This run uses the IHP SG13G2 PDK with a modified .lib file. The gates' delay, capacitance and power values were changed, so the results differ from those of the original IHP SG13G2. The other PDK files (.lef, .gds, wire RC) are unchanged.

**src/rtl/traffic_light_fsm_if.sv**
```systemverilog
// -----------------------------------------------------------------------------
// traffic_light_fsm_if
//   Groups the signals between the intersection controller and its
//   environment: the interval timer (expiry flags in, restart out), the side
//   road car sensor and the lamp drivers.
//
//   car_sensor   side road vehicle present (level)
//   tMG/tMY      main green / main yellow interval expired (from timer)
//   tSG/tSY      side green / side yellow interval expired (from timer)
//   start        timer restart, wired to the timer's sync reset
//   main_lights  {red, yellow, green} for the main road
//   side_lights  {red, yellow, green} for the side road
//   fault        watchdog fault latched
//
//   master: the controller (drives start, lamps, fault)
//   slave : timer / sensor / lamp side
// -----------------------------------------------------------------------------
interface traffic_light_fsm_if;
    logic       car_sensor;
    logic       tMG;
    logic       tMY;
    logic       tSG;
    logic       tSY;
    logic       start;
    logic [2:0] main_lights;
    logic [2:0] side_lights;
    logic       fault;

    modport master (
        input  car_sensor, tMG, tMY, tSG, tSY,
        output start, main_lights, side_lights, fault
    );

    modport slave (
        output car_sensor, tMG, tMY, tSG, tSY,
        input  start, main_lights, side_lights, fault
    );
endinterface

```
**src/rtl/traffic_light_fsm.sv**
```systemverilog
// -----------------------------------------------------------------------------
// traffic_light_fsm
//   Moore controller for a main/side road intersection. Sequences the lamps
//   MG -> MY -> SG -> SY -> MG using expiry flags from an external interval
//   timer, latches side road car requests, and runs a per-state watchdog that
//   drops into a flashing-yellow FAULT state if the timer stops reporting.
//
//   clk         rising-edge clock
//   sync_reset  synchronous, active-high reset
//   bus         traffic_light_fsm_if.master (sensor, expiry flags, start,
//               main/side lamps, fault)
//
//   WD_W       watchdog counter width
//   WD_LIMIT   cycles allowed per timed interval (2 <= WD_LIMIT < 2**WD_W)
//   FLASH_DIV  cycles per half-period of the fault flash (>= 1)
// -----------------------------------------------------------------------------
module traffic_light_fsm #(
    parameter int unsigned WD_W      = 8,
    parameter int unsigned WD_LIMIT  = 200,
    parameter int unsigned FLASH_DIV = 4
) (
    input  logic                clk,
    input  logic                sync_reset,
    traffic_light_fsm_if.master bus
);

    localparam int unsigned     FC_W    = (FLASH_DIV > 1) ? $clog2(FLASH_DIV) : 1;
    localparam logic [WD_W-1:0] WD_LAST = WD_W'(WD_LIMIT - 1);
    localparam logic [FC_W-1:0] FC_LAST = FC_W'(FLASH_DIV - 1);

    typedef enum logic [2:0] {
        S_MG,
        S_MY,
        S_SG,
        S_SY,
        S_FAULT
    } state_t;

    state_t          state_q,     state_d;
    logic            start_q,     start_d;
    logic            done_q,      done_d;
    logic            car_req_q,   car_req_d;
    logic            flash_q,     flash_d;
    logic            fault_q,     fault_d;
    logic [WD_W-1:0] wd_cnt_q,    wd_cnt_d;
    logic [FC_W-1:0] flash_cnt_q, flash_cnt_d;
    logic [2:0]      main_q,      main_d;
    logic [2:0]      side_q,      side_d;

    logic v_mg, v_my, v_sg, v_sy;
    logic advance;
    logic waiting;
    logic wd_expired;

    always_comb begin
        // Flags seen during the start cycle still reflect the old timer count.
        v_mg = bus.tMG && !start_q;
        v_my = bus.tMY && !start_q;
        v_sg = bus.tSG && !start_q;
        v_sy = bus.tSY && !start_q;

        state_d     = state_q;
        advance     = 1'b0;
        done_d      = done_q;
        car_req_d   = car_req_q;
        wd_cnt_d    = wd_cnt_q;
        flash_d     = flash_q;
        flash_cnt_d = flash_cnt_q;
        main_d      = main_q;
        side_d      = side_q;

        unique case (state_q)
            S_MG: if ((done_q || v_mg) && (car_req_q || bus.car_sensor)) begin
                state_d = S_MY;
                advance = 1'b1;
            end
            S_MY: if (v_my) begin
                state_d = S_SG;
                advance = 1'b1;
            end
            S_SG: if (v_sg) begin
                state_d = S_SY;
                advance = 1'b1;
            end
            S_SY: if (v_sy) begin
                state_d = S_MG;
                advance = 1'b1;
            end
            default: ;
        endcase

        // Green interval already served in MG: waiting for a car is not a fault,
        // including the very cycle the expiry arrives.
        waiting    = (state_q == S_MG) && (done_q || v_mg);
        wd_expired = (state_q != S_FAULT) && !start_q && (wd_cnt_q == WD_LAST)
                     && !waiting && !advance;
        if (wd_expired) begin
            state_d = S_FAULT;
        end

        if (state_d != state_q) begin
            done_d = 1'b0;
        end else if ((state_q == S_MG) && v_mg) begin
            done_d = 1'b1;
        end

        // Entry to SG consumes the request; sensor is only watched in MG/MY.
        if ((state_q == S_MY) && (state_d == S_SG)) begin
            car_req_d = 1'b0;
        end else if (((state_q == S_MG) || (state_q == S_MY)) && bus.car_sensor) begin
            car_req_d = 1'b1;
        end

        if (start_q) begin
            wd_cnt_d = '0;
        end else if (!((state_q == S_MG) && done_q) && (state_q != S_FAULT)) begin
            wd_cnt_d = wd_cnt_q + 1'b1;
        end

        if ((state_d == S_FAULT) && (state_q != S_FAULT)) begin
            flash_d     = 1'b0;
            flash_cnt_d = '0;
        end else if (state_q == S_FAULT) begin
            if (flash_cnt_q == FC_LAST) begin
                flash_cnt_d = '0;
                flash_d     = !flash_q;
            end else begin
                flash_cnt_d = flash_cnt_q + 1'b1;
            end
        end

        start_d = (state_d != state_q) && (state_d != S_FAULT);
        fault_d = (state_d == S_FAULT);

        // Lamps are registered from the next state so they line up with state_q.
        unique case (state_d)
            S_MG: begin
                main_d = 3'b001;
                side_d = 3'b100;
            end
            S_MY: begin
                main_d = 3'b010;
                side_d = 3'b100;
            end
            S_SG: begin
                main_d = 3'b100;
                side_d = 3'b001;
            end
            S_SY: begin
                main_d = 3'b100;
                side_d = 3'b010;
            end
            S_FAULT: begin
                main_d = {1'b0, flash_d, 1'b0};
                side_d = {1'b0, flash_d, 1'b0};
            end
            default: ;
        endcase
    end

    always_ff @(posedge clk) begin
        if (sync_reset) begin
            state_q     <= S_MG;
            start_q     <= 1'b1;
            done_q      <= 1'b0;
            car_req_q   <= 1'b0;
            wd_cnt_q    <= '0;
            flash_q     <= 1'b0;
            flash_cnt_q <= '0;
            fault_q     <= 1'b0;
            main_q      <= 3'b001;
            side_q      <= 3'b100;
        end else begin
            state_q     <= state_d;
            start_q     <= start_d;
            done_q      <= done_d;
            car_req_q   <= car_req_d;
            wd_cnt_q    <= wd_cnt_d;
            flash_q     <= flash_d;
            flash_cnt_q <= flash_cnt_d;
            fault_q     <= fault_d;
            main_q      <= main_d;
            side_q      <= side_d;
        end
    end

    assign bus.start       = start_q;
    assign bus.main_lights = main_q;
    assign bus.side_lights = side_q;
    assign bus.fault       = fault_q;

endmodule

```
**src/flat_wrapper.sv**
```systemverilog
// flat-port wrapper written by rule: the top's interface ports become plain ports
module traffic_light_fsm_flat 
#(
    parameter int unsigned WD_W      = 8,
    parameter int unsigned WD_LIMIT  = 200,
    parameter int unsigned FLASH_DIV = 4
)
  (clk, sync_reset, bus_car_sensor, bus_tMG, bus_tMY, bus_tSG, bus_tSY, bus_start, bus_main_lights, bus_side_lights, bus_fault);
  traffic_light_fsm_if bus_i ();
  input  logic clk;
  input  logic sync_reset;
  input wire logic [$bits(bus_i.car_sensor)-1:0] bus_car_sensor;
  input wire logic [$bits(bus_i.tMG)-1:0] bus_tMG;
  input wire logic [$bits(bus_i.tMY)-1:0] bus_tMY;
  input wire logic [$bits(bus_i.tSG)-1:0] bus_tSG;
  input wire logic [$bits(bus_i.tSY)-1:0] bus_tSY;
  output wire logic [$bits(bus_i.start)-1:0] bus_start;
  output wire logic [$bits(bus_i.main_lights)-1:0] bus_main_lights;
  output wire logic [$bits(bus_i.side_lights)-1:0] bus_side_lights;
  output wire logic [$bits(bus_i.fault)-1:0] bus_fault;
  assign bus_i.car_sensor = bus_car_sensor;
  assign bus_i.tMG = bus_tMG;
  assign bus_i.tMY = bus_tMY;
  assign bus_i.tSG = bus_tSG;
  assign bus_i.tSY = bus_tSY;
  assign bus_start = bus_i.start;
  assign bus_main_lights = bus_i.main_lights;
  assign bus_side_lights = bus_i.side_lights;
  assign bus_fault = bus_i.fault;
  traffic_light_fsm #(.WD_W(WD_W), .WD_LIMIT(WD_LIMIT), .FLASH_DIV(FLASH_DIV)) u_core (.clk(clk), .sync_reset(sync_reset), .bus(bus_i));
endmodule
```
**config.mk**
```make
export PLATFORM = ihp-sg13g2
export DESIGN_NAME = traffic_light_fsm_flat
export DESIGN_NICKNAME = d
export VERILOG_FILES = /design/src/rtl/traffic_light_fsm_if.sv /design/src/rtl/traffic_light_fsm.sv /design/src/flat_wrapper.sv
export SDC_FILE = /design/constraint.sdc
export NUM_CORES = 1
export LEC_CHECK = 0
export BUFFER_PORTS_ARGS = -buffer_cell sg13g2_buf_2
export CORE_MARGIN = 22
export CORE_UTILIZATION = 30
export CTS_CLUSTER_DIAMETER = 200
export DETAILED_ROUTE_END_ITERATION = 8
export LIB_FILES = /design/modified/sg13g2_stdcell_typ_1p20V_25C.lib
export PLACE_DENSITY = 0.46
export REMOVE_ABC_BUFFERS = 1
export SLEW_MARGIN = 20
export SYNTH_ARGS = -nofsm -noshare
export SYNTH_HDL_FRONTEND = slang
export SYNTH_SLANG_ARGS = --single-unit
```
**constraint.sdc**
```tcl
create_clock -name clk -period 5.2 [get_ports clk]
set_clock_uncertainty 0.15 [all_clocks]
set_input_delay 1.04 -clock clk [delete_from_list [all_inputs] [get_ports clk]]
set_output_delay 1.04 -clock clk [all_outputs]
set_load 0.02 [all_outputs]
```
**ihp-sg13g2_excerpts/config.mk**
```make
# From ihp-sg13g2/config.mk (excerpt)
# A value set with ?= is a default, which the design's own settings replace.
export DONT_USE_CELLS += \
sg13g2_lgcp_1 \
sg13g2_sighold \
sg13g2_slgcp_1 \
sg13g2_dfrbp_2
export IO_PLACER_V ?= Metal2
export IO_PLACER_H ?= Metal3
export MIN_ROUTING_LAYER    ?= Metal2
export MAX_ROUTING_LAYER    ?= Metal5
```
**ihp-sg13g2_excerpts/tech.lef**
```lef
# From ihp-sg13g2/lef/sg13g2_tech.lef (excerpt)
LAYER Metal2
  TYPE ROUTING ;
  DIRECTION VERTICAL ;
  PITCH 0.48 ;
  WIDTH 0.20 ;
END Metal2
LAYER Metal3
  TYPE ROUTING ;
  DIRECTION HORIZONTAL ;
  PITCH 0.42 ;
  WIDTH 0.20 ;
END Metal3
LAYER Metal4
  TYPE ROUTING ;
  DIRECTION VERTICAL ;
  PITCH 0.48 ;
  WIDTH 0.20 ;
END Metal4
LAYER Metal5
  TYPE ROUTING ;
  DIRECTION HORIZONTAL ;
  PITCH 0.42 ;
  WIDTH 0.20 ;
END Metal5
# From ihp-sg13g2/lef/sg13g2_stdcell.lef (excerpt)
SITE CoreSite
  CLASS CORE ;
  SIZE 0.48 BY 3.78 ;
END CoreSite
```
**ihp-sg13g2_excerpts/setRC.tcl**
```tcl
# From ihp-sg13g2/setRC.tcl (excerpt)
# Resistance in kohm and capacitance in pF, per um of wire. Final timing uses extracted values instead.
set_layer_rc -layer Metal2 -resistance 2.53519E-03 -capacitance 1.69121E-04
set_layer_rc -layer Metal3 -resistance 1.54329E-03 -capacitance 1.82832E-04
set_layer_rc -layer Metal4 -resistance 6.31424E-04 -capacitance 1.66454E-04
set_layer_rc -layer Metal5 -resistance 6.84051E-04 -capacitance 8.57431E-05
set_wire_rc -signal -resistance 2.07259E-03 -capacitance 1.73072E-04
set_wire_rc -clock -resistance 2.48603E-03 -capacitance 1.44812E-04
```
**ihp-sg13g2_excerpts/modified/cells.lib**
```liberty
/* modified .lib: these are not the original PDK's values */
/* Excerpt of the modified library that the flow read. It holds, for a selection of cell families,
   the type with the most instances after synthesis of run 1. Some cells of the worst setup path
   after synthesis of run 1 are included. Delay tables are given for some arcs of that path, cut to
   the rows and columns near its slews and loads. Where several tables fit an arc's edges, the
   slowest sets its delay; tables that set no delay on this path are left out. Further tables are
   examples, with their first few index points only. Other cells, attributes and tables are omitted.
   */
/* /design/modified/sg13g2_stdcell_typ_1p20V_25C.lib (modified) */
library (sg13g2_stdcell_typ_1p20V_25C) {
  delay_model : table_lookup;
  capacitive_load_unit (1,pf);
  leakage_power_unit : "1pW";
  time_unit : "1ns";
  voltage_unit : "1V";
  input_threshold_pct_fall : 50;
  input_threshold_pct_rise : 50;
  nom_voltage : 1.2;
  output_threshold_pct_fall : 50;
  output_threshold_pct_rise : 50;
  slew_lower_threshold_pct_fall : 20;
  slew_lower_threshold_pct_rise : 20;
  slew_upper_threshold_pct_fall : 80;
  slew_upper_threshold_pct_rise : 80;
  power_lut_template (POWER_7x7ds1) {
    variable_1 : input_transition_time;
    variable_2 : total_output_net_capacitance;
  }
  lu_table_template (TIMING_DELAY_7x7ds1) {
    variable_1 : input_net_transition;
    variable_2 : total_output_net_capacitance;
  }
  power_lut_template (passive_POWER_7x1ds1) {
    variable_1 : input_transition_time;
  }
  cell (sg13g2_a21oi_1) {
    area : 9.072;
    cell_leakage_power : 199.19;
    pin (Y) {
      direction : "output";
      function : "!((A1*A2)+B1)";
      timing () {
        related_pin : "B1";
        timing_sense : negative_unate;
        timing_type : combinational;
        when : "(A1 * !A2)";
        cell_rise (TIMING_DELAY_7x7ds1) {
          index_1 ("0.0186, 0.0966, 0.174");
          index_2 ("0.001, 0.0234");
          values ( \
            "0.0601824, 0.24192", \
            "0.0972049, 0.289842", \
            "0.119765, 0.335543" \
          );
        }
      }
    }
    pin (A1) {
      direction : "input";
      capacitance : 0.00406879;
    }
    pin (A2) {
      direction : "input";
      capacitance : 0.00411681;
    }
    pin (B1) {
      direction : "input";
      capacitance : 0.00388569;
    }
  }
  cell (sg13g2_a21oi_2) {
    area : 14.5152;
    pin (Y) {
      direction : "output";
      function : "!((A1*A2)+B1)";
      timing () {
        related_pin : "A1";
        timing_sense : negative_unate;
        timing_type : combinational;
        cell_fall (TIMING_DELAY_7x7ds1) {
          index_1 ("0.3294, 0.6408");
          index_2 ("0.001, 0.0468");
          values ( \
            "0.141369, 0.368379", \
            "0.185508, 0.486687" \
          );
        }
      }
    }
    pin (A1) {
      direction : "input";
      capacitance : 0.0078476;
    }
    pin (A2) {
      direction : "input";
      capacitance : 0.00820838;
    }
    pin (B1) {
      direction : "input";
      capacitance : 0.00761415;
    }
  }
  cell (sg13g2_and2_1) {
    area : 9.072;
    cell_leakage_power : 209.167;
    pin (X) {
      direction : "output";
      function : "(A*B)";
      timing () {
        related_pin : "A";
        timing_sense : positive_unate;
        timing_type : combinational;
        cell_rise (TIMING_DELAY_7x7ds1) {
          index_1 ("0.0186, 0.0966, 0.174");
          index_2 ("0.001, 0.0234");
          values ( \
            "0.078231, 0.159397", \
            "0.116215, 0.198529", \
            "0.141141, 0.22443" \
          );
        }
      }
    }
    pin (A) {
      direction : "input";
      capacitance : 0.00274596;
    }
    pin (B) {
      direction : "input";
      capacitance : 0.00273901;
    }
  }
  cell (sg13g2_buf_1) {
    area : 7.2576;
    cell_leakage_power : 202.983;
    pin (X) {
      direction : "output";
      function : "A";
      timing () {
        related_pin : "A";
        timing_sense : positive_unate;
        timing_type : combinational;
        cell_rise (TIMING_DELAY_7x7ds1) {
          index_1 ("0.0186, 0.0966");
          index_2 ("0.001, 0.0234, 0.039");
          values ( \
            "0.055665, 0.129153, 0.177958", \
            "0.0929312, 0.167135, 0.21602" \
          );
        }
      }
    }
    pin (A) {
      direction : "input";
      capacitance : 0.00312348;
    }
  }
  cell (sg13g2_dfrbpq_1) {
    area : 48.9888;
    cell_leakage_power : 479.885;
    pin (Q) {
      direction : "output";
      function : "IQ";
      timing () {
        related_pin : "CLK";
        timing_sense : non_unate;
        timing_type : rising_edge;
        cell_rise (TIMING_DELAY_7x7ds1) {
          index_1 ("0.0186, 0.0966, 0.174");
          index_2 ("0.001, 0.0234");
          values ( \
            "0.19539, 0.276945", \
            "0.242354, 0.324627", \
            "0.27444, 0.356563" \
          );
        }
      }
    }
    pin (CLK) {
      direction : "input";
      capacitance : 0.00307434;
      internal_power () {
        rise_power (passive_POWER_7x1ds1) {
          index_1 ("0.0186, 0.0966");
          values ( \
            "0.0115991, 0.0111935" \
          );
        }
      }
    }
    pin (D) {
      direction : "input";
      capacitance : 0.00157578;
    }
    pin (RESET_B) {
      direction : "input";
      capacitance : 0.00564619;
    }
    ff (IQ,IQN) {
      clear : "RESET_B'";
      clocked_on : "CLK";
      next_state : "D";
    }
  }
  cell (sg13g2_inv_1) {
    area : 5.4432;
    cell_leakage_power : 73.7137;
    pin (Y) {
      direction : "output";
      function : "!(A)";
      timing () {
        related_pin : "A";
        timing_sense : negative_unate;
        timing_type : combinational;
        cell_rise (TIMING_DELAY_7x7ds1) {
          index_1 ("0.0186, 0.0966");
          index_2 ("0.001, 0.0234");
          values ( \
            "0.0248833, 0.102725", \
            "0.0481984, 0.154129" \
          );
        }
      }
    }
    pin (A) {
      direction : "input";
      capacitance : 0.00275275;
    }
  }
  cell (sg13g2_mux2_1) {
    area : 18.144;
    cell_leakage_power : 241.412;
    pin (X) {
      direction : "output";
      function : "(!S*A0)+(S*A1)";
      timing () {
        related_pin : "A0";
        timing_sense : positive_unate;
        timing_type : combinational;
        cell_rise (TIMING_DELAY_7x7ds1) {
          index_1 ("0.0186, 0.0966");
          index_2 ("0.001, 0.0234, 0.039");
          values ( \
            "0.108867, 0.206182, 0.267351", \
            "0.157805, 0.255578, 0.31688" \
          );
        }
      }
    }
    pin (A0) {
      direction : "input";
      capacitance : 0.00400399;
    }
    pin (A1) {
      direction : "input";
      capacitance : 0.00415384;
    }
    pin (S) {
      direction : "input";
      capacitance : 0.00727245;
    }
  }
  cell (sg13g2_nand2_1) {
    area : 7.2576;
    cell_leakage_power : 85.3079;
    pin (Y) {
      direction : "output";
      function : "!(A*B)";
      timing () {
        related_pin : "A";
        timing_sense : negative_unate;
        timing_type : combinational;
        cell_rise (TIMING_DELAY_7x7ds1) {
          index_1 ("0.0186, 0.0966");
          index_2 ("0.001, 0.0234");
          values ( \
            "0.0263529, 0.100758", \
            "0.0506985, 0.150235" \
          );
        }
      }
    }
    pin (A) {
      direction : "input";
      capacitance : 0.00308795;
    }
    pin (B) {
      direction : "input";
      capacitance : 0.00318659;
    }
  }
  cell (sg13g2_nor2_1) {
    area : 7.2576;
    cell_leakage_power : 149.262;
    pin (Y) {
      direction : "output";
      function : "!(A+B)";
      timing () {
        related_pin : "B";
        timing_sense : negative_unate;
        timing_type : combinational;
        cell_fall (TIMING_DELAY_7x7ds1) {
          index_1 ("0.0186, 0.0966");
          index_2 ("0.001, 0.0234");
          values ( \
            "0.0263264, 0.0884887", \
            "0.0518358, 0.143737" \
          );
        }
      }
      internal_power () {
        related_pin : "B";
        rise_power (POWER_7x7ds1) {
          index_1 ("0.0186, 0.0966");
          index_2 ("0.001, 0.0234, 0.039");
          values ( \
            "0.00161027, 0.00191146, 0.00191327", \
            "0.00155014, 0.00172886, 0.00175447" \
          );
        }
      }
    }
    pin (A) {
      direction : "input";
      capacitance : 0.0040137;
    }
    pin (B) {
      direction : "input";
      capacitance : 0.00385316;
    }
  }
  cell (sg13g2_nor2b_1) {
    area : 9.072;
    pin (Y) {
      direction : "output";
      function : "!(A+!B_N)";
      timing () {
        related_pin : "B_N";
        timing_sense : positive_unate;
        timing_type : combinational;
        cell_fall (TIMING_DELAY_7x7ds1) {
          index_1 ("0.0186, 0.0966, 0.174");
          index_2 ("0.001, 0.0234, 0.039");
          values ( \
            "0.0707144, 0.135503, 0.177498", \
            "0.110789, 0.176994, 0.219083", \
            "0.135665, 0.203047, 0.245215" \
          );
        }
      }
    }
    pin (A) {
      direction : "input";
      capacitance : 0.00385899;
    }
    pin (B_N) {
      direction : "input";
      capacitance : 0.00299103;
    }
  }
  cell (sg13g2_nor4_1) {
    area : 10.8864;
    pin (Y) {
      direction : "output";
      function : "!(A+B+C+D)";
      timing () {
        related_pin : "B";
        timing_sense : negative_unate;
        timing_type : combinational;
        cell_rise (TIMING_DELAY_7x7ds1) {
          index_1 ("0.0966, 0.174");
          index_2 ("0.001, 0.0234");
          values ( \
            "0.163242, 0.484928", \
            "0.183354, 0.510133" \
          );
        }
      }
    }
    pin (A) {
      direction : "input";
      capacitance : 0.00394251;
    }
    pin (B) {
      direction : "input";
      capacitance : 0.00396396;
    }
    pin (C) {
      direction : "input";
      capacitance : 0.00392348;
    }
    pin (D) {
      direction : "input";
      capacitance : 0.00373902;
    }
  }
  cell (sg13g2_o21ai_1) {
    area : 9.072;
    cell_leakage_power : 149.435;
    pin (Y) {
      direction : "output";
      function : "!((A1+A2)*B1)";
      timing () {
        related_pin : "A1";
        timing_sense : negative_unate;
        timing_type : combinational;
        cell_rise (TIMING_DELAY_7x7ds1) {
          index_1 ("0.0186, 0.0966");
          index_2 ("0.0234, 0.039");
          values ( \
            "0.310842, 0.460068", \
            "0.355884, 0.505504" \
          );
        }
      }
    }
    pin (A1) {
      direction : "input";
      capacitance : 0.00475389;
    }
    pin (A2) {
      direction : "input";
      capacitance : 0.00471025;
    }
    pin (B1) {
      direction : "input";
      capacitance : 0.00452558;
    }
  }
  cell (sg13g2_or2_1) {
    area : 9.072;
    cell_leakage_power : 191.875;
    pin (X) {
      direction : "output";
      function : "(A+B)";
      timing () {
        related_pin : "A";
        timing_sense : positive_unate;
        timing_type : combinational;
        cell_rise (TIMING_DELAY_7x7ds1) {
          index_1 ("0.0186, 0.0966");
          index_2 ("0.001, 0.0234");
          values ( \
            "0.0749677, 0.162714", \
            "0.124395, 0.212837" \
          );
        }
      }
    }
    pin (A) {
      direction : "input";
      capacitance : 0.00316;
    }
    pin (B) {
      direction : "input";
      capacitance : 0.00294031;
    }
  }
  cell (sg13g2_tiehi) {
    area : 7.2576;
    cell_leakage_power : 80.7119;
    pin (L_HI) {
      direction : "output";
      function : "1";
    }
  }
  cell (sg13g2_xor2_1) {
    area : 14.5152;
    cell_leakage_power : 175.576;
    pin (X) {
      direction : "output";
      function : "(A^B)";
      timing () {
        related_pin : "A";
        timing_sense : non_unate;
        timing_type : combinational;
        cell_rise (TIMING_DELAY_7x7ds1) {
          index_1 ("0.0186, 0.0966");
          index_2 ("0.001, 0.0234, 0.039");
          values ( \
            "0.0687097, 0.22308, 0.328809", \
            "0.102187, 0.261807, 0.36788" \
          );
        }
      }
      internal_power () {
        related_pin : "B";
        rise_power (POWER_7x7ds1) {
          index_1 ("0.0186, 0.0966");
          index_2 ("0.001, 0.0234, 0.039");
          values ( \
            "0.00586302, 0.00551756, 0.00533895", \
            "0.00528805, 0.00524224, 0.00512685" \
          );
        }
      }
    }
    pin (A) {
      direction : "input";
      capacitance : 0.00574527;
    }
    pin (B) {
      direction : "input";
      capacitance : 0.00513561;
    }
  }
}
```
(results with the modified .lib)
## Cells and area after synthesis of run 1, for the excerpt's cell types

Cells by type:

| cell type | count | area (sq um) |
|---|---|---|
| dfrbpq_1 | 24 | 1175.7 |
| nor2_1 | 15 | 108.9 |
| nand2_1 | 11 | 79.8 |
| xor2_1 | 9 | 130.6 |
| inv_1 | 9 | 49.0 |
| a21oi_1 | 7 | 63.5 |
| and2_1 | 5 | 45.4 |
| o21ai_1 | 5 | 45.4 |
| mux2_1 | 3 | 54.4 |
| nor4_1 | 3 | 32.7 |
| nor2b_1 | 3 | 27.2 |
| or2_1 | 3 | 27.2 |
| a21oi_2 | 2 | 29.0 |
| buf_1 | 2 | 14.5 |
| tiehi | 1 | 7.3 |
| types not in the excerpt (11) | 34 | 352.0 |
| all cells | 136 | 2242.6 |

## Cell delays on the worst setup path before layout of run 1

OpenSTA, ideal clock, no wires.

- Path type: input port to flip-flop
- Arrival at the input port: 1.0400 ns

Arcs:

| cell type | timing arc | edge in and out | slew at the input (ns) | fanout | load (pF) | arc delay (ns) | output arrival (ns) |
|---|---|---|---|---|---|---|---|
| nor2b_1 | B_N -> Y | fall -> fall | 0.0000 | 2 | 0.0068 | 0.0780 | 1.1180 |
| a21oi_1 | B1 -> Y | fall -> rise | 0.0708 | 1 | 0.0040 | 0.1099 | 1.2279 |
| nor2_1 | B -> Y | rise -> fall | 0.0923 | 2 | 0.0086 | 0.0810 | 1.3089 |
| o21ai_1 | A1 -> Y | fall -> rise | 0.0566 | 7 | 0.0326 | 0.4204 | 1.7293 |
| a21oi_2 | A1 -> Y | rise -> fall | 0.4852 | 1 | 0.0040 | 0.1806 | 1.9100 |
| nor4_1 | B -> Y | fall -> rise | 0.1319 | 1 | 0.0016 | 0.1806 | 2.0905 |

- Arrival time: 2.0905 ns
- Required time: 4.8658 ns
- Path slack: 2.7752 ns

(results with the modified .lib)
==> reports/metrics.yaml, run 1 <==
outcome:
  outcome: "completed"
clocking:
  clock_latency_ns: 0.23
  h-tree-depth: 2
  clock_tree.root_cell: "buf_4"
  clock-sinks: 24
  path_clk_slew_ns: 0.05
  holdBufCountCts: 0
  cts_buffer_depth: 2
  cts_setup_buffers: 0
  cts_resized: 0
  cts_tree: "done"
  numCtsBuffers: 5
power:
  power_density_mw_per_mm2: 150
  ir_worst_vdd_uv: 930
  leakage_nw: 399
die:
  die-area_mm2: 0.0170
  core_area_mm2: 0.00715
  taps: 0
  ios: 15
  die_h_um: 130
  die_w_um: 130
  start_util_pct: 31.4
  rows: 22
timing:
  drv_fanout: 0
  fmax_ghz: 0.397
  rsz0062_at_grt: "false"
  holdWs_ns: 0.272
  setup_viol: 0
  maxSlewHeadroom_pct: 76.3
  hold_viol_final: 0
  maxSlewViolCount: 0
  min_period_ns: 2.52
  worst_pin_slew_ns: 0.593
  finalSetupTns_ns: 0
  fin_crit_sh_pct: 48.5
setup_path:
  crit_path_start_kind: "input pin"
  cp-end-kind: "register"
  critPathKind: "in -> reg"
  required_ns: 5.08
  cp_max_fo: 7
  arrival_ns: 2.40
synth:
  synthFlopType: "dfrbpq_1"
  syn_inst: 136
  yosys_warnings: 1
  ys_ff_latch: 24
  yosys.cell_types.count: 26
  seq_area_frac_synth_pct: 52.4
  syn_area_per_cell_um2: 16.5
  synth.cell_area_mm2: 0.00224
finish:
  final_nets: 188
  finish.instance_area_mm2: 0.00261
  post_route_cells_drive_above_1_share_pct: 13.4
  area.growth.synth_to_final_pct: 16.6
  layoutNonFillerInstCount: 179
  final_cell_mix: "24 x dfrbpq_1, 24 x tiehi, 15 x nor2_1"
  antenna_cells: 0
place:
  dp.cells: 174
  globalplace.congestion: 0.485
  post-dp-hpwl_um: 2880
  place.port_buffers: 14
  dpl_cell_area_mm2: 0.00254
global_route:
  grt_pass1_vias: 1044
  track_usage_pct: 3.20
  grt_max_degree: 9
  antenna_found_initial: 0
  grt_overflow: 0
  grt_pass1_wl_um: 6060
drt:
  antenna_left: 0
  drc: 0
  vias: 939
  drtIter0Drc: 18
  routedWlPerCell_um: 20.5
  detailedRoute.firstPassIterationCount: 3
  routed-wl-metal3_um: 1710
  wl_um: 3670
  metal4_length_um: 10
  wl_metal2_um: 1950
  via_per_inst: 5.25
job:
  max-cap-violations: 0
min_path:
  worstHoldPathType: "reg -> reg"
==> through the flow <==
| step | setup slack, ns | power (mW) | utilization, % |
|---|---|---|---|
| detailed placement | 2.43 | 0.325 | 35.6 |
| global placement | 2.45 | 0.326 | 35.6 |
| global route | 2.48 | 0.409 | 36.6 |
| CTS | 2.67 | 0.395 | 36.6 |
| floorplan | 2.78 | 0.312 | - |
| finish | 2.68 | 0.391 | 36.6 |
==> logic make-up (layout without fill, tap and decap cells) <==
| group | count (synthesis) | count (layout) | share of synthesized area [%] |
|---|---|---|---|
| compound gates | 16 | 16 | 7.28 |
| xor+xnor | 12 | 12 | 7.77 |
| buf+inv | 12 | 32 | 3.24 |
| flops | 24 | 24 | 52.4 |
| mux | 3 | 3 | 2.43 |
| other cells | 1 | 24 | 0.324 |
| simple gates | 68 | 68 | 26.5 |
==> final timing paths <==
kind	start	to	slack (ns)	cells past startpoint
max reg2reg	u_core.state_q[2]$_SDFF_PP0_	u_core.bus.side_lights[1]$_SDFFE_PP0P_	2.91	6
max	bus_tMG	u_core.bus.side_lights[1]$_SDFFE_PP0P_	2.68	7
min	u_core.bus.side_lights[2]$_SDFFE_PP1P_	u_core.bus.side_lights[2]$_SDFFE_PP1P_	0.27	2
min reg2reg	u_core.bus.side_lights[2]$_SDFFE_PP1P_	u_core.bus.side_lights[2]$_SDFFE_PP1P_	0.27	2
==> critical path, cell delays in order <==
cell	delay, ns
buf_2	0.07
nand2b_1	0.07
a221oi_1	0.28
nand2_1	0.18
o21ai_1	0.32
a21oi_2	0.21
nor4_1	0.23
==> registers in the layout, indices dropped and copies added (netlist names) <==
| signal | count |
|---|---|
| u_core.wd_cnt_q | 8 |
| u_core.bus.main_lights | 3 |
| u_core.bus.side_lights | 3 |
| u_core.state_q | 3 |
| u_core.flash_cnt_q | 2 |
| u_core.bus.fault | 1 |
| u_core.bus.start | 1 |
| u_core.car_req_q | 1 |
| u_core.done_q | 1 |
| u_core.flash_q | 1 |
==> routing by layer <==
layer,vias up,share of wire (%),GRT usage (%)
Metal1,538,-,-
Metal2,397,53,7.37
Metal3,4,47,5.62
Metal4,0,0.27,0
Metal5,-,0,0
==> where the power goes <==
part           internal [mW]  switching (mW)
Clock                 0.0270          0.0424
Combinational         0.0151          0.0306
Sequential             0.271         0.00446
==> area by class of cell <==
| type | instances | area, um^2 |
|---|---|---|
| clock buffer | 5 | 72.6 |
| fill | 474 | 4530 |
| inverter | 9 | 49.0 |
| multi-input combinational | 99 | 987 |
| sequential | 24 | 1180 |
| tie | 24 | 174 |
| timing repair buffer | 18 | 156 |
==> Yosys cell counts, types with 4 or more instances <==
cell | n | area share [%]
a21oi_1 | 7 | 2.8
nor3_1 | 4 | 1.6
xor2_1 | 9 | 5.8
o21ai_1 | 5 | 2.0
nor2_1 | 15 | 4.9
nand2b_1 | 5 | 2.0
nand4_1 | 4 | 1.9
nand2_1 | 11 | 3.6
and2_1 | 5 | 2.0
inv_1 | 9 | 2.2
dfrbpq_1 | 24 | 52
nand3_1 | 10 | 4.0
Note: power is estimated with default switching activity, not from simulation.
==> run 2: changes to the inputs <==
==> constraint.sdc (replaced) <==
create_clock -name clk -period 2.6 [get_ports clk]
set_clock_uncertainty 0.15 [all_clocks]
set_input_delay 0.52 -clock clk [delete_from_list [all_inputs] [get_ports clk]]
set_output_delay 0.52 -clock clk [all_outputs]
set_load 0.02 [all_outputs]
(results with the modified .lib)
==> reports/metrics.yaml, run 2 (synthesis gave the netlist of run 1 again) <==
outcome:
  outcome: "completed"
global_route:
  gr-usage-metal4_pct: 0  # unchanged
  grt_max_degree: 9  # unchanged
  grtUsagemetal3_pct: 5.35  # -0.27 points
  track_usage_pct: 3.23  # +0.035 points
  grt_pass1_wl_um: 6220  # +2.7%
  metal2_usage_pct: 7.88  # +0.51 points
  top_usage_layer: "Metal2"
  grt_pass1_vias: 1056  # +1.1%
  grt_overflow: 0  # unchanged
  antenna_found_initial: 0  # unchanged
clocking:
  clock_latency_ns: 0.23  # about the same
  cts_setup_buffers: 0  # unchanged
  holdBufCountCts: 0  # unchanged
  cts_buffer_depth: 2  # unchanged
  cts_resized: 0  # unchanged
  h-tree-depth: 2  # unchanged
  clock_tree.root_cell: "buf_4"
  numCtsBuffers: 5  # unchanged
  cts_tree: "done"
  path_clk_slew_ns: 0.05  # about the same
  clock-sinks: 24  # unchanged
timing:
  maxSlewHeadroom_pct: 85.3  # +8.9 points
  maxSlewViolCount: 0  # unchanged
  hold_viol_final: 0  # unchanged
  fmax_ghz: 0.524
  worst_pin_slew_ns: 0.370  # -0.224 ns
  setup_viol: 0  # unchanged
  finalSetupTns_ns: 0  # unchanged
  fin_crit_sh_pct: 73.4
  min_period_ns: 1.91
  rsz0062_at_grt: "false"
  drv_fanout: 0  # unchanged
drt:
  antenna_left: 0  # unchanged
  detailedRoute.firstPassIterationCount: 4  # +1
  drc: 0  # unchanged
  drtIter0Drc: 25  # +7
  routedWlPerCell_um: 20.0  # -2.5%
  wl_um: 3630  # -0.87%
  via_per_inst: 5.33  # +1.6%
  vias: 970  # +3.3%
finish:
  antenna_cells: 0  # unchanged
  final_util_pct: 36.9  # +0.30 points
  largest_register_ffs: 8  # unchanged
  post_route_cells_drive_above_1_share_pct: 13.2  # -0.22 points
  fill_cells: 487  # +2.7%
  area.growth.synth_to_final_pct: 17.6
  top_register: "u_core.wd_cnt_q"
  final_nets: 191  # +1.6%
  final_cell_mix: "24 x dfrbpq_1, 24 x tiehi, 15 x nor2_1"
job:
  max-cap-violations: 0  # unchanged
setup_path:
  slowest_stage: "mux2_1"
  cp_max_fo: 8  # +1
  critPathKind: "reg -> reg"
  r2r_setup_slack_ns: 0.69  # -2.22 ns
  slowest_delay_ns: 0.30  # -0.02 ns
  crit_path_start_kind: "register"
  path_cells: "buf_1 > mux2_1 > nand3_1 > nand4_1 > buf_1 > nand3_1 > and2_1 > o21ai_1"
  path_delay_family: "simple AND/OR/NAND/NOR gates"
  crit_buf_inv: 2  # +1
  required_ns: 2.50  # -2.58 ns
  critical_path_depth: 8  # +1
  cp-end-kind: "register"
  rr_worst_depth: 8  # +2
  arrival_ns: 1.81  # -0.59 ns
die:
  core_area_mm2: 0.00715  # unchanged
  start_util_pct: 31.4  # unchanged
  rows: 22  # unchanged
  taps: 0  # unchanged
  ios: 15  # unchanged
  die-area_mm2: 0.0170  # unchanged
  die_h_um: 130  # unchanged
  die_w_um: 130  # unchanged
place:
  globalplace.congestion: 0.485  # about the same
  post-dp-hpwl_um: 2910  # +1.2%
  place.port_buffers: 14  # unchanged
power:
  ir_worst_vdd_uv: 1310  # +41%
  power_density_mw_per_mm2: 297  # +99%
  p_sw_share_pct: 19.9  # +0.13 points
  p_seq_share_pct: 70.4  # about the same
  comb_power_share_pct: 11.8  # about the same
  power.switching_mw: 0.156  # +100%
  leakage_nw: 394  # -1.4%
  p_int_mw: 0.627  # +100%
  power_frac_clock_pct: 17.8  # about the same
min_path:
  worstHoldPathType: "reg -> reg"
  hold_depth: 2  # unchanged
-- run 2: cell types whose count changed in the layout (fill, tap and decap cells not counted) --
cell / previous run / this run
buf_1: 4 / 7
-- run 2: power groups by stage --
stage          sequential, mW  combinational, mW  clock [mW]
2_1_floorplan           0.566             0.0581           0
3_3_place_gp            0.559             0.0926           0
3_5_place_dp            0.560             0.0928           0
4_1_cts                 0.551             0.0936       0.147
5_1_grt                 0.552              0.105       0.163
6_report                0.551             0.0926       0.140
-- run 2: area by class of cell --
type | count | area [um^2] | area share (%)
sequential | 24 | 1180 | 44.6
tie | 24 | 174 | 6.61
clock buffer | 5 | 72.6 | 2.75
timing repair buffer | 21 | 178 | 6.74
inverter | 9 | 49.0 | 1.86
multi-input combinational | 99 | 987 | 37.4
-- run 2: final timing paths --
| path | to | start |
|---|---|---|
| setup / recovery | u_core.bus.side_lights[2]$_SDFFE_PP1P_ | u_core.state_q[0]$_SDFF_PP0_ |
| hold / removal | u_core.bus.side_lights[2]$_SDFFE_PP1P_ | u_core.bus.side_lights[2]$_SDFFE_PP1P_ |
| setup reg to reg | u_core.bus.side_lights[2]$_SDFFE_PP1P_ | u_core.state_q[0]$_SDFF_PP0_ |
| hold reg to reg | u_core.bus.side_lights[2]$_SDFFE_PP1P_ | u_core.bus.side_lights[2]$_SDFFE_PP1P_ |
-- run 2: tightest hold or removal path: cells and delay by family, from the launching register on --
family           cells  cell delay (ns)
flip-flops           1             0.24
AND/OR/NAND/NOR      1             0.06
AO/OA/AOI/OAI        1             0.08
-- run 2: stage by stage --
stage	worst slack, ns	cell area (um^2)	hold slack (ns)	std cells	power [mW]
global placement	0.534	2560	0.245	177	0.652
finish	0.691	2640	0.273	182	0.784
detailed placement	0.516	2560	0.255	177	0.653
global route	0.519	2640	0.311	182	0.820
CTS	0.680	2640	0.276	182	0.792
floorplan	0.695	2390	0.250	156	0.624
-- run 2: layer usage --
| metal | wire length (um) | share of wire (%) |
|---|---|---|
| Metal5 | 0 | 0 |
| Metal4 | 23 | 0.63 |
| Metal3 | 1640 | 45 |
| Metal2 | 1970 | 54 |
==> run 3: changes to the inputs <==
--- a/config.mk
+++ b/config.mk
@@ -11,7 +11,7 @@
 export CTS_CLUSTER_DIAMETER = 200
 export DETAILED_ROUTE_END_ITERATION = 8
 export LIB_FILES = /design/modified/sg13g2_stdcell_typ_1p20V_25C.lib
-export PLACE_DENSITY = 0.46
+export PLACE_DENSITY = 0.48
 export REMOVE_ABC_BUFFERS = 1
 export SLEW_MARGIN = 20
 export SYNTH_ARGS = -nofsm -noshare
==> constraint.sdc (replaced) <==
create_clock -name clk -period 1.7 [get_ports clk]
set_clock_uncertainty 0.15 [all_clocks]
set_input_delay 0.34 -clock clk [delete_from_list [all_inputs] [get_ports clk]]
set_output_delay 0.34 -clock clk [all_outputs]
set_load 0.02 [all_outputs]
(results with the modified .lib)
==> reports/metrics.yaml, run 3 (synthesis gave the netlist of run 1 again) <==
drt:
  drtIter0Drc: 38  # +52%
  vias: 1085  # +12%
  detailedRoute.firstPassIterationCount: 4  # unchanged
  via_per_inst: 5.02  # -5.8%
  drc: 0  # unchanged
  wl_um: 4000  # +10%
  antenna_left: 0  # unchanged
  routedWlPerCell_um: 18.5  # -7.3%
timing:
  hold_viol_final: 0  # unchanged
  rsz0062_at_grt: "true"
  fmax_ghz: 0.594  # +13%
  setup_viol: 0  # unchanged
  maxSlewViolCount: 0  # unchanged
  fin_crit_sh_pct: 99.1  # +26 points
  maxSlewHeadroom_pct: 90.6  # +5.3 points
  holdWs_ns: 0.141  # -0.133 ns
  worst_pin_slew_ns: 0.236  # -0.134 ns
  drv_fanout: 0  # unchanged
  min_period_ns: 1.68  # -0.225 ns
clocking:
  cts_buffer_depth: 2  # unchanged
  numCtsBuffers: 5  # unchanged
  clock_tree.root_cell: "buf_4"
  path_clk_slew_ns: 0.05  # about the same
  h-tree-depth: 2  # unchanged
  clock_latency_ns: 0.23  # about the same
  holdBufCountCts: 0  # unchanged
  clock-sinks: 24  # unchanged
  cts_tree: "done"
place:
  post-dp-hpwl_um: 3200  # +10%
  globalplace.congestion: 0.482  # -0.78%
  place.port_buffers: 14  # unchanged
power:
  power_density_mw_per_mm2: 417  # +40%
  total_power_mw: 1.23  # +57%
  leakage_nw: 369  # -6.2%
  ir_worst_vdd_uv: 3630  # +180%
finish:
  final_util_pct: 41.4  # +4.5 points
  final_cell_mix: "36 x buf_1, 24 x tiehi, 20 x dfrbpq_1"
  area.growth.synth_to_final_pct: 31.8
  fill_cells: 480  # -1.4%
  final_nets: 225  # +18%
  final_common_cell: "buf_1"
  largest_register_ffs: 8  # unchanged
  antenna_cells: 0  # unchanged
  multi_input_area_mm2: 0.00103  # +4.4%
  top_register: "u_core.wd_cnt_q"
  seq_area_mm2: 0.00118  # +0.62%
  post_route_cells_drive_above_1_share_pct: 18.5  # +5.3 points
global_route:
  grt_pass1_vias: 1147  # +8.6%
  grt_max_degree: 9  # unchanged
  track_usage_pct: 3.41  # +0.18 points
  grt_pass1_wl_um: 6640  # +6.7%
  grt_overflow: 0  # unchanged
  antenna_found_initial: 0  # unchanged
setup_path:
  critPathKind: "reg -> reg"
  crit_path_start_kind: "register"
  arrival_ns: 1.60  # -0.21 ns
  cp_max_fo: 7  # -1
  cp-end-kind: "register"
  required_ns: 1.61  # -0.89 ns
die:
  taps: 0  # unchanged
  start_util_pct: 31.4  # unchanged
  ios: 15  # unchanged
  rows: 22  # unchanged
  core_area_mm2: 0.00715  # unchanged
  die_h_um: 130  # unchanged
  die-area_mm2: 0.0170  # unchanged
  die_w_um: 130  # unchanged
outcome:
  outcome: "completed"
min_path:
  worstHoldPathType: "in -> reg"
job:
  max-cap-violations: 0  # unchanged
==> run 3: cell count changes in the layout (fill, tap and decap cells not counted), sizes merged <==
cell and delta:
buf +34
==> run 3: power by group <==
part	total [mW]	internal, mW	switching [mW]
sequential	0.848	0.832	0.0156
clock	0.210	0.0825	0.127
combinational	0.174	0.0666	0.108
total	1.23	0.981	0.250
==> run 3: per-stage QoR <==
stage / TNS [ns] / cell area [um^2] / worst slack, ns / cells
2_1_floorplan: -1.41 / 2390 / -0.149 / 156
3_3_place_gp: -0.305 / 2750 / -0.0491 / 201
3_5_place_dp: -0.472 / 2750 / -0.0690 / 201
4_1_cts: 0 / 2870 / 0.00625 / 209
5_1_grt: -0.562 / 2960 / -0.0884 / 216
6_report: 0 / 2960 / 0.0156 / 216
==> run 3: final timing paths <==
path,start,to,slack [ns],cells after the start
worst max-delay path,u_core.bus.start$_SDFF_PP1_,u_core.bus.side_lights[0]$_SDFFE_PP0P_,0.02,9
worst min-delay path,sync_reset,u_core.state_q[2]$_SDFF_PP0_,0.14,2
worst max register to register,u_core.bus.start$_SDFF_PP1_,u_core.bus.side_lights[0]$_SDFFE_PP0P_,0.02,9
worst min register to register,u_core.bus.side_lights[2]$_SDFFE_PP1P_,u_core.bus.side_lights[2]$_SDFFE_PP1P_,0.27,2
==> run 3: final cells by class <==
class	instances	share of cell area (%)
clock buffer	5	2.46
inverter	9	1.72
multi-input combinational	99	34.9
sequential	24	40.0
tie	24	5.89
timing repair buffer	55	15.0
==> run 3: critical path, cell delays in order (launching register included) <==
cell      delay [ns]
dfrbpq_2        0.25
buf_2           0.11
nor2_2          0.14
nand2_1         0.10
nor2_1          0.14
o21ai_1         0.15
buf_4           0.14
buf_1           0.09
mux2_1          0.16
nor3_1          0.09
==> run 3: timing repair <==
| item | 4_1_cts | 5_1_grt |
|---|---|---|
| setup buffers | 3 | 7 |
| endpoints found under the setup margin | 10 | 12 |
| endpoints found under the hold margin | 0 | 0 |
| pin swaps | 0 | 6 |
| resized for setup | 5 | 6 |
| cloned | 0 | 0 |
==> run 3: per-layer routing <==
metal | wire, um | vias to the layer above | part of all wire, % | GRT usage (%)
Metal4 | 70 | 0 | 1.8 | 0
Metal1 | - | 615 | - | -
Metal3 | 1700 | 17 | 42 | 5.45
Metal2 | 2230 | 453 | 56 | 8.56
Metal5 | 0 | - | 0 | 0
